[src/rtl/cnt_select_arbiter_if.sv]
// rtl/cnt_select_arbiter_if.sv - request/grant/count bundle between two counters and the arbiter
interface cnt_select_arbiter_if #(
  parameter int WIDTH = 4
);
  logic             REQ1;
  logic             REQ2;
  logic [WIDTH-1:0] CNT1;
  logic [WIDTH-1:0] CNT2;
  logic             GNT1;
  logic             GNT2;
  logic             SW;
  logic [WIDTH-1:0] CNT;
  logic             VALID;

  modport master (
    output REQ1, REQ2, CNT1, CNT2,
    input  GNT1, GNT2, SW, CNT, VALID
  );

  modport slave (
    input  REQ1, REQ2, CNT1, CNT2,
    output GNT1, GNT2, SW, CNT, VALID
  );
endinterface

[src/rtl/cnt_select_arbiter.sv]
// rtl/cnt_select_arbiter.sv - round-robin share of one count channel between two counter sources
module cnt_select_arbiter #(
  parameter int WIDTH = 4,
  parameter int HOLD  = 8
) (
  input logic                 CLK,
  input logic                 RST,
  cnt_select_arbiter_if.slave bus
);
  typedef enum logic {IDLE, GRANT} state_t;

  localparam logic [7:0] HOLD_M1 = 8'(HOLD - 1);

  state_t           state_q, state_d;
  logic             sw_q, sw_d;
  // last uses the select encoding (1 = source 2), so reset value 1 hands the first tie to source 1
  logic             last_q, last_d;
  logic [WIDTH-1:0] cnt_q, cnt_d;
  logic [7:0]       dwell_q, dwell_d;

  logic             pick;
  logic             req_s, req_o;
  logic [WIDTH-1:0] cnt_s, cnt_o;
  logic             rel;

  always_ff @(posedge CLK) begin
    if (RST) begin
      state_q <= IDLE;
      sw_q    <= 1'b0;
      last_q  <= 1'b1;
      cnt_q   <= '0;
      dwell_q <= 8'd0;
    end else begin
      state_q <= state_d;
      sw_q    <= sw_d;
      last_q  <= last_d;
      cnt_q   <= cnt_d;
      dwell_q <= dwell_d;
    end
  end

  always_comb begin
    state_d = state_q;
    sw_d    = sw_q;
    last_d  = last_q;
    cnt_d   = cnt_q;
    dwell_d = dwell_q;

    if (bus.REQ1 && !bus.REQ2)      pick = 1'b0;
    else if (bus.REQ2 && !bus.REQ1) pick = 1'b1;
    else                            pick = ~last_q;

    req_s = sw_q ? bus.REQ2 : bus.REQ1;
    req_o = sw_q ? bus.REQ1 : bus.REQ2;
    cnt_s = sw_q ? bus.CNT2 : bus.CNT1;
    cnt_o = sw_q ? bus.CNT1 : bus.CNT2;
    rel   = !req_s || (dwell_q == 8'd0);

    case (state_q)
      IDLE: begin
        if (bus.REQ1 || bus.REQ2) begin
          state_d = GRANT;
          sw_d    = pick;
          last_d  = pick;
          cnt_d   = pick ? bus.CNT2 : bus.CNT1;
          dwell_d = HOLD_M1;
        end
      end
      GRANT: begin
        if (!rel) begin
          cnt_d   = cnt_s;
          dwell_d = dwell_q - 8'd1;
        end else if (req_o) begin
          // hand over in the same edge so the channel never goes idle
          sw_d    = ~sw_q;
          last_d  = ~sw_q;
          cnt_d   = cnt_o;
          dwell_d = HOLD_M1;
        end else if (req_s) begin
          cnt_d   = cnt_s;
          dwell_d = HOLD_M1;
        end else begin
          state_d = IDLE;
        end
      end
      default: state_d = IDLE;
    endcase
  end

  always_comb begin
    bus.VALID = (state_q == GRANT);
    bus.GNT1  = (state_q == GRANT) && !sw_q;
    bus.GNT2  = (state_q == GRANT) && sw_q;
    bus.SW    = sw_q;
    bus.CNT   = cnt_q;
  end
endmodule

[src/flat_wrapper.sv]
// flat-port wrapper written by rule: the top's interface ports become plain ports
module cnt_select_arbiter_flat 
#(
  parameter int WIDTH = 4,
  parameter int HOLD  = 8
)
  (CLK, RST, bus_REQ1, bus_REQ2, bus_CNT1, bus_CNT2, bus_GNT1, bus_GNT2, bus_SW, bus_CNT, bus_VALID);
  cnt_select_arbiter_if #(.WIDTH(WIDTH)) bus_i ();
  input logic CLK;
  input logic RST;
  input wire logic [$bits(bus_i.REQ1)-1:0] bus_REQ1;
  input wire logic [$bits(bus_i.REQ2)-1:0] bus_REQ2;
  input wire logic [$bits(bus_i.CNT1)-1:0] bus_CNT1;
  input wire logic [$bits(bus_i.CNT2)-1:0] bus_CNT2;
  output wire logic [$bits(bus_i.GNT1)-1:0] bus_GNT1;
  output wire logic [$bits(bus_i.GNT2)-1:0] bus_GNT2;
  output wire logic [$bits(bus_i.SW)-1:0] bus_SW;
  output wire logic [$bits(bus_i.CNT)-1:0] bus_CNT;
  output wire logic [$bits(bus_i.VALID)-1:0] bus_VALID;
  assign bus_i.REQ1 = bus_REQ1;
  assign bus_i.REQ2 = bus_REQ2;
  assign bus_i.CNT1 = bus_CNT1;
  assign bus_i.CNT2 = bus_CNT2;
  assign bus_GNT1 = bus_i.GNT1;
  assign bus_GNT2 = bus_i.GNT2;
  assign bus_SW = bus_i.SW;
  assign bus_CNT = bus_i.CNT;
  assign bus_VALID = bus_i.VALID;
  cnt_select_arbiter #(.WIDTH(WIDTH), .HOLD(HOLD)) u_core (.CLK(CLK), .RST(RST), .bus(bus_i));
endmodule
[config.mk]
export PLATFORM = asap7
export DESIGN_NAME = cnt_select_arbiter_flat
export DESIGN_NICKNAME = d
export VERILOG_FILES = /design/src/rtl/cnt_select_arbiter_if.sv /design/src/rtl/cnt_select_arbiter.sv /design/src/flat_wrapper.sv
export SDC_FILE = /design/constraint.sdc
export NUM_CORES = 1
export LEC_CHECK = 0
export BUFFER_PORTS_ARGS = -buffer_cell BUFx2_ASAP7_75t_R
export CORE_MARGIN = 1.5
export CORE_UTILIZATION = 59
export CORNER = BC
export DETAILED_ROUTE_END_ITERATION = 16
export GPL_TIMING_DRIVEN = 0
export PLACE_DENSITY = 0.87
export SLEW_MARGIN = 25
export SYNTH_ARGS = -nofsm -noshare
export SYNTH_HDL_FRONTEND = slang
export SYNTH_SLANG_ARGS = --single-unit
[constraint.sdc]
# times in ps, capacitances in fF
create_clock -name CLK -period 400 [get_ports CLK]
set_clock_uncertainty 20 [all_clocks]
set_input_delay 0 -clock CLK [delete_from_list [all_inputs] [get_ports CLK]]
set_output_delay 0 -clock CLK [all_outputs]
set_load 1 [all_outputs]
==> qor.yml, run 1 <==
route:
  routed_via_density: 6.344
  num_vias: 1345
  wirelength_um: 329
  drt_iter0_markers: 86
  drtPass1Iterations: 3
  avgRoutedWirePerCell_um: 1.552
  drc: 0
  drtAntennaViolNets: 0
job:
  maxCapViolCount: 0
logic_synthesis:
  synth_cell_types: 24
  syn-num-nets: 138
  yosys_warnings: 1
  synth-seq-cells: 15
  syn_inst: 126
  synth_area_per_cell_um2: 0.1195
  ys.flop_type: "DFFHQNx1"
  ys_seq_area_share_pct: 29.04
  syn_area_um2: 15.06
  synthArstFlopShare_pct: 0
finish:
  area_delta_synth_final_pct: 32.24
  num-fill-cells: 120
  nets: 189
  drive_above_1_share_pct: 51.70
  antenna_cells: 0
placement:
  io_buffers: 17
  dpl.hpwl_um: 224.3
  routabilityCongestion: 0.4999
sta:
  totalNegativeSetupSlack_ps: 0
  post-route-period-util_pct: 56.78
  finalHoldViolations: 0
  finalMaxSlewViolations: 0
  rsz0062_at_grt: "no"
  tightestPinTransition_ps: 46.59
  maxSlewHeadroom_pct: 85.44
  max_freq_ghz: 4.403
  fin_worst_hold_slack_ps: 3.415
  period_needed_ps: 227.1
  setup_viol: 0
die:
  core_area_um2: 24.41
  rows: 18
  io_pins: 20
  fp.dieH_um: 8.052
  die_x_um: 8.052
  die-area_um2: 64.83
  start_util_pct: 61.71
outcome:
  outcome: "complete, no violations"
clock_tree:
  clk_path_buf_depth: 2
  root_buffer: "BUFx2"
  clock-sinks: 15
  postCtsResizedCells: 0
  htreeDepth: 1
  cts_buffers: 3
  clk_pin_slew_worst_paths_ps: 21
  cts_tree: "built"
  clk_latency_ps: 32
worst_setup_path:
  crit_family: "simple AND/OR/NAND/NOR gates"
  r2r_slack_ps: 173
  cp_data_required_time_ps: 413
  crit_chain: "AND4x2 -> AND5x2 -> OAI21x1 -> AO221x1 -> AO21x1 -> BUFx2"
  worstSetupEndpointType: "flip-flop"
  cp_num_buf_inv: 1
  crit_path_start_kind: "flip-flop"
  cpMaxStageDelayCell: "DFFHQNx1"
  crit_type: "reg2reg"
  crit_fanout: 7
  critPathArrivalTime_ps: 240
  cp_slowest_stage_delay_ps: 52
power_and_ir_drop:
  p_per_area_mw_per_mm2: 9385
  power_leakage_nw: 11.41
  ir_drop_v: 0.004406
worst_hold_path:
  hold_class: "in2reg"
grt:
  grt_max_degree: 11
  grt_use_total_pct: 6.253
  grt_pass1_vias: 1256
  overflow: 0
  grt_pass1_wl_um: 539
==> synthesized netlist by cell type (4+ instances only) <==
| cell type | number | area, µm² |
|---|---|---|
| AND2x2 | 5 | 0.4374 |
| BUFx2 | 5 | 0.3645 |
| OA211x2 | 7 | 0.8165 |
| AOI21x1 | 6 | 0.6998 |
| NAND2x1 | 13 | 1.137 |
| OA21x2 | 12 | 1.225 |
| AO221x1 | 5 | 0.7290 |
| NOR2x1 | 5 | 0.4374 |
| AO21x1 | 11 | 0.9623 |
| DFFHQNx1 | 15 | 4.374 |
| INVx1 | 17 | 0.7436 |
| OAI22x1 | 4 | 0.5832 |
==> sequential cells by signal, indices dropped and copies added, names as in the netlist <==
register,count
u_core.bus.VALID,1
u_core.bus.CNT,4
u_core.bus.SW,1
u_core.dwell_q,8
u_core.last_q,1
==> final cells by class <==
class	count	area, µm²	share of cell area (%)
multi-input combinational	88	9.492	47.66
clock buffer	4	0.4520	2.269
inverter	17	0.7436	3.734
tap	36	1.050	5.271
timing repair buffer	46	3.353	16.84
sequential	15	4.374	21.96
buffer	6	0.4520	2.269
==> path summary, 6_finish.rpt <==
| kind | cells after the start | from | to |
|---|---|---|---|
| setup / recovery | 6 | u_core.dwell_q[0]$_SDFFE_PP0P_ | u_core.last_q$_SDFFE_PP1P_ |
| setup reg to reg | 6 | u_core.dwell_q[0]$_SDFFE_PP0P_ | u_core.last_q$_SDFFE_PP1P_ |
| hold / removal | 5 | bus_REQ1 | u_core.dwell_q[7]$_SDFFE_PP0P_ |
| hold reg to reg | 2 | u_core.dwell_q[7]$_SDFFE_PP0P_ | u_core.dwell_q[7]$_SDFFE_PP0P_ |
==> routing by layer <==
| layer | up-vias | track usage (%) | wire length (µm) |
|---|---|---|---|
| M1 | 541 | - | - |
| M2 | 713 | 13.19 | 118 |
| M3 | 78 | 12.47 | 162 |
| M4 | 13 | 2.170 | 31 |
| M5 | 0 | 2.583 | 16 |
| M6 | 0 | 0 | 0 |
| M7 | - | 0 | 0 |
==> cell families after synthesis <==
group | after synthesis | synth area share [%]
AOI/OAI and AO/OA | 48 | 35.62
and+or+nand+nor | 37 | 24.20
buffers and inverters | 23 | 7.938
DFF | 15 | 29.04
xor gates and xnor gates | 3 | 3.195
==> power breakdown <==
| group | switching (mW) | leakage, nW | internal [mW] | total (mW) |
|---|---|---|---|---|
| sequential | 0.00467 | 2.37 | 0.0620 | 0.0667 |
| clock | 0.0200 | 0.359 | 0.0270 | 0.0470 |
| combinational | 0.0344 | 8.68 | 0.0388 | 0.0732 |
==> through the flow <==
step           total power [mW]  setup slack, ps  instance area, µm²  std cells  utilization [%]
2_1_floorplan            0.1208            181.4               15.06        126                -
3_3_place_gp             0.1315            171.4               17.35        179            71.09
3_5_place_dp             0.1325            170.3               17.35        179            71.09
4_1_cts                  0.1863            173.1               19.92        212            81.60
5_1_grt                  0.1920            166.1               19.92        212            81.60
6_report                 0.1869            172.9               19.92        212            81.60
==> tightest hold or removal path: cells and delay by family <==
family                 cells  cell delay, ps
AO/OA/AOI/OAI              1               7
AND/OR/NAND/NOR            2              28
buffers and inverters      2              33
==> layout by cell type (no fill, tap or decap), types with 2 or more instances in the layout <==
cell,instances
OR3x1,2
OR2x2,2
NOR2x1,5
XOR2x2,2
DFFHQNx1,15
AO21x1,11
BUFx2,54
INVx1,17
AND3x1,3
AO221x1,5
OAI22x1,4
AOI21x1,6
AND2x2,5
AND4x2,3
OA211x2,7
OA21x2,12
NAND2x1,13
OAI21x1,3
==> repair_timing <==
item | CTS | global route
hold buffers | 29 | 0
setup buffers | 0 | 0
hold endpoints to repair | 15 | 0
Note: power is estimated with default switching activity, not from simulation.
==> run 2, diff against run 1 <==
--- a/config.mk
+++ b/config.mk
@@ -7,11 +7,11 @@
 export LEC_CHECK = 0
 export BUFFER_PORTS_ARGS = -buffer_cell BUFx2_ASAP7_75t_R
 export CORE_MARGIN = 1.5
-export CORE_UTILIZATION = 59
+export CORE_UTILIZATION = 50
 export CORNER = BC
 export DETAILED_ROUTE_END_ITERATION = 16
 export GPL_TIMING_DRIVEN = 0
-export PLACE_DENSITY = 0.87
+export PLACE_DENSITY = 0.79
 export SLEW_MARGIN = 25
 export SYNTH_ARGS = -nofsm -noshare
 export SYNTH_HDL_FRONTEND = slang
==> constraint.sdc (replaced) <==
# times in ps, capacitances in fF
create_clock -name CLK -period 180 [get_ports CLK]
set_clock_uncertainty 20 [all_clocks]
set_input_delay 0 -clock CLK [delete_from_list [all_inputs] [get_ports CLK]]
set_output_delay 0 -clock CLK [all_outputs]
set_load 1 [all_outputs]
==> qor.yml, run 2 (synthesis gave the netlist of run 1 again) <==
outcome:
  outcome: "finished with violations"
  violations: "setup timing"
worst_setup_path:
  r2r_slack_ps: -7  # -180 ps
  reg2reg_to: "u_core.bus.SW$_SDFFE_PP0P_"
  crit_fanout: 4  # -3
  crit_type: "reg2reg"
  cp_data_required_time_ps: 192  # -221 ps
  worstSetupEndpointType: "flip-flop"
  reg2reg_depth: 5  # -1
  crit_path_start_kind: "flip-flop"
  critPathArrivalTime_ps: 199  # -42 ps
  r2r_start: "u_core.dwell_q[1]$_SDFFE_PP0P_"
power_and_ir_drop:
  power.total_mw: 0.3977  # +110%
  power_leakage_nw: 12.26  # +7.5%
  ir_drop_v: 0.01027  # +130%
  p_per_area_mw_per_mm2: 19210  # +100%
sta:
  post-route-period-util_pct: 103.8  # +47 points
  finalMaxSlewViolations: 0  # unchanged
  setup_viol: 10  # +10
  period_needed_ps: 186.8  # -40.29 ps
  maxSlewHeadroom_pct: 86.64  # +1.2 points
  fin_worst_hold_slack_ps: 0.6469  # -2.768 ps
  tightestPinTransition_ps: 42.74  # -3.849 ps
  rsz0062_at_grt: "yes"
  finalHoldViolations: 0  # unchanged
  max_freq_ghz: 5.352  # +22%
  setup_ws_ps: -6.843  # -179.7 ps
die:
  die_x_um: 8.488  # +5.4%
  die-area_um2: 72.05  # +11%
  core_area_um2: 27.98  # +15%
  start_util_pct: 53.83  # -7.9 points
  fp.dieH_um: 8.488  # +5.4%
  io_pins: 20  # unchanged
  rows: 19  # +1
worst_hold_path:
  hold_path_end: "u_core.bus.CNT[1]$_SDFFE_PP0P_"
  hold_depth: 6  # +1
  min_from: "bus_CNT1[1]"
  hold_class: "in2reg"
finish:
  regMostFlops: "u_core.dwell_q"
  area_delta_synth_final_pct: 37.46
  largest_register_ffs: 8  # unchanged
  finalInstanceArea_um2: 20.70  # +4.0%
  nets: 196  # +3.7%
  antenna_cells: 0  # unchanged
  final_common_cell: "BUFx2"
  drive_above_1_share_pct: 55.74  # +4.0 points
  final_cell_mix: "BUFx2 (51), INVx1 (16), DFFHQNx1 (14), NAND2x1 (12), OA21x2 (12)"
  post-route-util_pct: 74.00  # -7.6 points
clock_tree:
  clk_path_buf_depth: 2  # unchanged
  cts_tree: "built"
  cts_buffers: 3  # unchanged
  clk_latency_ps: 32  # about the same
  clock-sinks: 15  # unchanged
  clk_pin_slew_worst_paths_ps: 19  # -2 ps
  htreeDepth: 1  # unchanged
  root_buffer: "BUFx2"
route:
  drc: 0  # unchanged
  routed_via_density: 6.158  # -2.9%
  drtPass1Iterations: 2  # -1
  wirelength_um: 343  # +4.3%
  drt_iter0_markers: 12  # -86%
  drtAntennaViolNets: 0  # unchanged
  num_vias: 1361  # +1.2%
  avgRoutedWirePerCell_um: 1.552  # about the same
placement:
  postPlaceCellArea_um2: 17.42  # +0.42%
  io_buffers: 17  # unchanged
  place_ws_ps: -45.42  # -215.7 ps
  dpl.hpwl_um: 227.8  # +1.6%
  routabilityCongestion: 0.4837  # -3.2%
grt:
  grt_max_degree: 11  # unchanged
  grt_pass1_vias: 1335  # +6.3%
  grt_pass1_wl_um: 572  # +6.1%
  grt_use_total_pct: 6.155  # -0.097 points
  overflow: 0  # unchanged
job:
  maxCapViolCount: 0  # unchanged
==> run 2: changes by cell type in the layout (fill, tap and decap cells not counted), sizes merged <==
cell / previous run / this run
BUF: 56 / 63
==> run 2: power by group <==
group / internal [mW] / switching (mW) / total [mW]
sequential: 0.138 / 0.00816 / 0.146
clock: 0.0297 / 0.0408 / 0.0705
combinational: 0.0982 / 0.0826 / 0.181
==> run 2: worst max-delay path: stages, from the launching register on <==
cell      delay [ps]
DFFHQNx1          42
AND4x2            30
AND5x2            28
OAI21x1           13
AO221x1           26
OA211x2           27
==> run 2: layout make-up <==
type,instances,area (µm²)
Clock buffer,4,0.2916
Inverter,17,0.7582
Sequential cell,15,4.389
Tap cell,38,1.108
Multi-Input combinational cell,88,9.564
Buffer,6,0.4520
Fill cell,153,7.275
Timing Repair Buffer,53,4.141
==> run 2: timing repair <==
item	4_1_cts	5_1_grt
setup buffers	10	2
hold buffers	25	0
gates cloned	0	0
setup endpoints to repair	14	12
pin swaps	10	12
hold endpoints to repair	15	0
gates resized for setup	1	2
==> run 2: worst max path at each step <==
stage	depth (start not counted)	slack [ps]	end	start
2_1_floorplan	5	-34	u_core.bus.SW$_SDFFE_PP0P_	u_core.dwell_q[0]$_SDFFE_PP0P_
3_3_place_gp	5	-47	u_core.bus.SW$_SDFFE_PP0P_	u_core.dwell_q[0]$_SDFFE_PP0P_
3_5_place_dp	5	-45	u_core.bus.SW$_SDFFE_PP0P_	u_core.dwell_q[0]$_SDFFE_PP0P_
4_1_cts	5	-5	u_core.dwell_q[1]$_SDFFE_PP0P_	u_core.dwell_q[0]$_SDFFE_PP0P_
5_1_grt	6	-11	u_core.bus.CNT[1]$_SDFFE_PP0P_	u_core.dwell_q[0]$_SDFFE_PP0P_
6_report	5	-7	u_core.bus.SW$_SDFFE_PP0P_	u_core.dwell_q[1]$_SDFFE_PP0P_
==> run 2: metrics by stage <==
stage               std cells  TNS, ps
floorplan                 126   -240.9
global placement          181   -389.3
detailed placement        181   -377.5
CTS                       220   -30.18
global route              221   -81.23
finish                    221   -43.70
==> run 2: layer usage <==
metal	wire length, µm	up-vias	global-route usage, %
M7	0	-	0
M6	0	0	0
M5	11	0	1.491
M4	32	10	2.171
M3	169	73	12.85
M2	130	723	13.24
M1	-	555	-
==> run 3, diff against run 2 <==
--- a/config.mk
+++ b/config.mk
@@ -7,11 +7,11 @@
 export LEC_CHECK = 0
 export BUFFER_PORTS_ARGS = -buffer_cell BUFx2_ASAP7_75t_R
 export CORE_MARGIN = 1.5
-export CORE_UTILIZATION = 50
+export CORE_UTILIZATION = 56
 export CORNER = BC
 export DETAILED_ROUTE_END_ITERATION = 16
 export GPL_TIMING_DRIVEN = 0
-export PLACE_DENSITY = 0.79
+export PLACE_DENSITY = 0.84
 export SLEW_MARGIN = 25
 export SYNTH_ARGS = -nofsm -noshare
 export SYNTH_HDL_FRONTEND = slang
==> constraint.sdc (replaced) <==
# times in ps, capacitances in fF
create_clock -name CLK -period 200 [get_ports CLK]
set_clock_uncertainty 20 [all_clocks]
set_input_delay 0 -clock CLK [delete_from_list [all_inputs] [get_ports CLK]]
set_output_delay 0 -clock CLK [all_outputs]
set_load 1 [all_outputs]
==> qor.yml, run 3 (synthesis gave the netlist of run 1 again) <==
sta:
  totalNegativeSetupSlack_ps: 0  # +43.70 ps
  finalMaxSlewViolations: 0  # unchanged
  fin_worst_hold_slack_ps: 1.150  # +0.5031 ps
  max_freq_ghz: 5.154  # -3.7%
  setup_ws_ps: 5.961  # +12.80 ps
  finalHoldViolations: 0  # unchanged
  post-route-period-util_pct: 97.02  # -6.8 points
  setup_viol: 0  # -10
  period_needed_ps: 194.0  # +7.196 ps
  tightestPinTransition_ps: 42.90  # +0.1563 ps
  maxSlewHeadroom_pct: 86.59  # about the same
  rsz0062_at_grt: "no"
power_and_ir_drop:
  ir_drop_v: 0.008472  # -17%
  p_per_area_mw_per_mm2: 17350  # -9.7%
  power.total_mw: 0.3547  # -11%
  power_leakage_nw: 11.89  # -3.1%
route:
  wl_m4_um: 37  # +16%
  wirelength_um: 340  # -0.87%
  drt_iter0_markers: 33  # +21
  avgRoutedWirePerCell_um: 1.553  # about the same
  drtAntennaViolNets: 0  # unchanged
  num_vias: 1415  # +4.0%
  drc: 0  # unchanged
  routed-wl-m3_um: 171  # +1.2%
  routed.top_layer: "M5"
  drt-m2-wl_um: 121  # -6.9%
  routed_via_density: 6.461  # +4.9%
  drtPass1Iterations: 2  # unchanged
job:
  maxCapViolCount: 0  # unchanged
finish:
  final_common_cell: "BUFx2"
  final_cell_mix: "BUFx2 (55), INVx1 (17), DFFHQNx1 (14), NAND2x1 (13), OA21x2 (12)"
  stdcell_count: 219  # -0.90%
  nets: 196  # unchanged
  post-route-util_pct: 81.99  # +8.0 points
  drive_above_1_share_pct: 54.10  # -1.6 points
  regMostFlops: "u_core.dwell_q"
  finalInstanceArea_um2: 20.44  # -1.3%
  antenna_cells: 0  # unchanged
  area_delta_synth_final_pct: 35.72
  largest_register_ffs: 8  # unchanged
clock_tree:
  clk_path_buf_depth: 2  # unchanged
  htreeDepth: 1  # unchanged
  root_buffer: "BUFx2"
  cts_buffers: 3  # unchanged
  cts_tree: "built"
  clock-sinks: 15  # unchanged
  clk_pin_slew_worst_paths_ps: 20  # about the same
  clk_latency_ps: 32  # about the same
worst_hold_path:
  hold_class: "in2reg"
  hold_depth: 5  # -1
  hold_path_end: "u_core.last_q$_SDFFE_PP1P_"
  min_from: "bus_REQ1"
outcome:
  outcome: "complete, no violations"
worst_setup_path:
  r2r_start: "u_core.dwell_q[0]$_SDFFE_PP0P_"
  r2r_slack_ps: 6  # +13 ps
  cp_slowest_stage_delay_ps: 44  # +2 ps
  crit_family: "compound AO/OA/AOI/OAI gates"
  crit_fanout: 4  # unchanged
  crit_path_start_kind: "flip-flop"
  cp_data_required_time_ps: 212  # +20 ps
  reg2reg_depth: 5  # unchanged
  cp.depth: 5  # unchanged
  crit_chain: "AND4x2 -> AND5x2 -> OAI21x1 -> AO221x1 -> OA211x2"
  worstSetupEndpointType: "flip-flop"
  crit_type: "reg2reg"
  critPathArrivalTime_ps: 206  # +7 ps
  cpMaxStageDelayCell: "DFFHQNx2"
  cp_num_buf_inv: 0  # unchanged
  reg2reg_to: "u_core.bus.SW$_SDFFE_PP0P_"
grt:
  grt_pass1_vias: 1288  # -3.5%
  grt_use_total_pct: 6.176  # +0.020 points
  grt_pass1_wl_um: 559  # -2.3%
  grt_max_degree: 11  # unchanged
  overflow: 0  # unchanged
placement:
  io_buffers: 17  # unchanged
  place_ws_ps: -27.22  # +18.20 ps
  dp_cells: 179  # -1.1%
  dpl.hpwl_um: 234.6  # +3.0%
  routabilityCongestion: 0.4977  # +2.9%
  postPlaceCellArea_um2: 17.35  # -0.42%
die:
  rows: 18  # -1
  die-area_um2: 67.01  # -7.0%
  die_x_um: 8.186  # -3.6%
  fp.dieH_um: 8.186  # -3.6%
  start_util_pct: 60.41  # +6.6 points
  core_area_um2: 24.93  # -11%
  io_pins: 20  # unchanged
-- run 3: cell types whose count changed in the layout (fill, tap and decap cells not counted) --
cell / previous run / this run
BUFx3: 10 / 7
AO21x2: 1 / 0
NAND2x1: 12 / 13
INVx2: 1 / 0
INVx1: 16 / 17
BUFx6f: 2 / 1
BUFx2: 51 / 55
AO21x1: 10 / 11
NAND2x2: 1 / 0
-- run 3: timing repair --
action	4_1_cts	5_1_grt
hold buffers	29	0
endpoints found under the setup margin	11	6
resized for setup	1	0
endpoints found under the hold margin	15	0
setup buffers	6	1
pin swaps	2	1
-- run 3: area by class of cell --
class                      instances  area, µm²
sequential                        15      4.389
inverter                          17     0.7436
timing repair buffer              53      4.024
multi-input combinational         88      9.492
clock buffer                       4     0.2916
tap                               36      1.050
buffer                             6     0.4520
fill                             100      4.491
-- run 3: power breakdown --
part | internal [mW] | leakage, nW | switching [mW]
sequential | 0.124 | 2.41 | 0.00753
combinational | 0.0853 | 9.30 | 0.0734
clock | 0.0267 | 0.174 | 0.0373
total | 0.236 | 11.9 | 0.118
-- run 3: per-layer routing --
layer  track usage (%)  vias up
M1                   -      555
M2               13.23      747
M3               12.97      100
M4               2.119       13
M5               1.599        0
M6                   0        0
M7                   0        -
-- run 3: how the worst max path moves through the flow --
stage / to / startpoint
finish: u_core.bus.SW$_SDFFE_PP0P_ / u_core.dwell_q[0]$_SDFFE_PP0P_
global route: u_core.bus.SW$_SDFFE_PP0P_ / u_core.dwell_q[0]$_SDFFE_PP0P_
CTS: u_core.bus.SW$_SDFFE_PP0P_ / u_core.dwell_q[0]$_SDFFE_PP0P_
detailed placement: u_core.bus.SW$_SDFFE_PP0P_ / u_core.dwell_q[0]$_SDFFE_PP0P_
global placement: u_core.bus.SW$_SDFFE_PP0P_ / u_core.dwell_q[0]$_SDFFE_PP0P_
floorplan: u_core.bus.SW$_SDFFE_PP0P_ / u_core.dwell_q[0]$_SDFFE_PP0P_
-- run 3: tightest hold or removal path, cell delays in order --
cell     delay [ps]
BUFx2            13
OR2x2            18
NAND2x1          12
NAND3x1           8
AO21x1           14
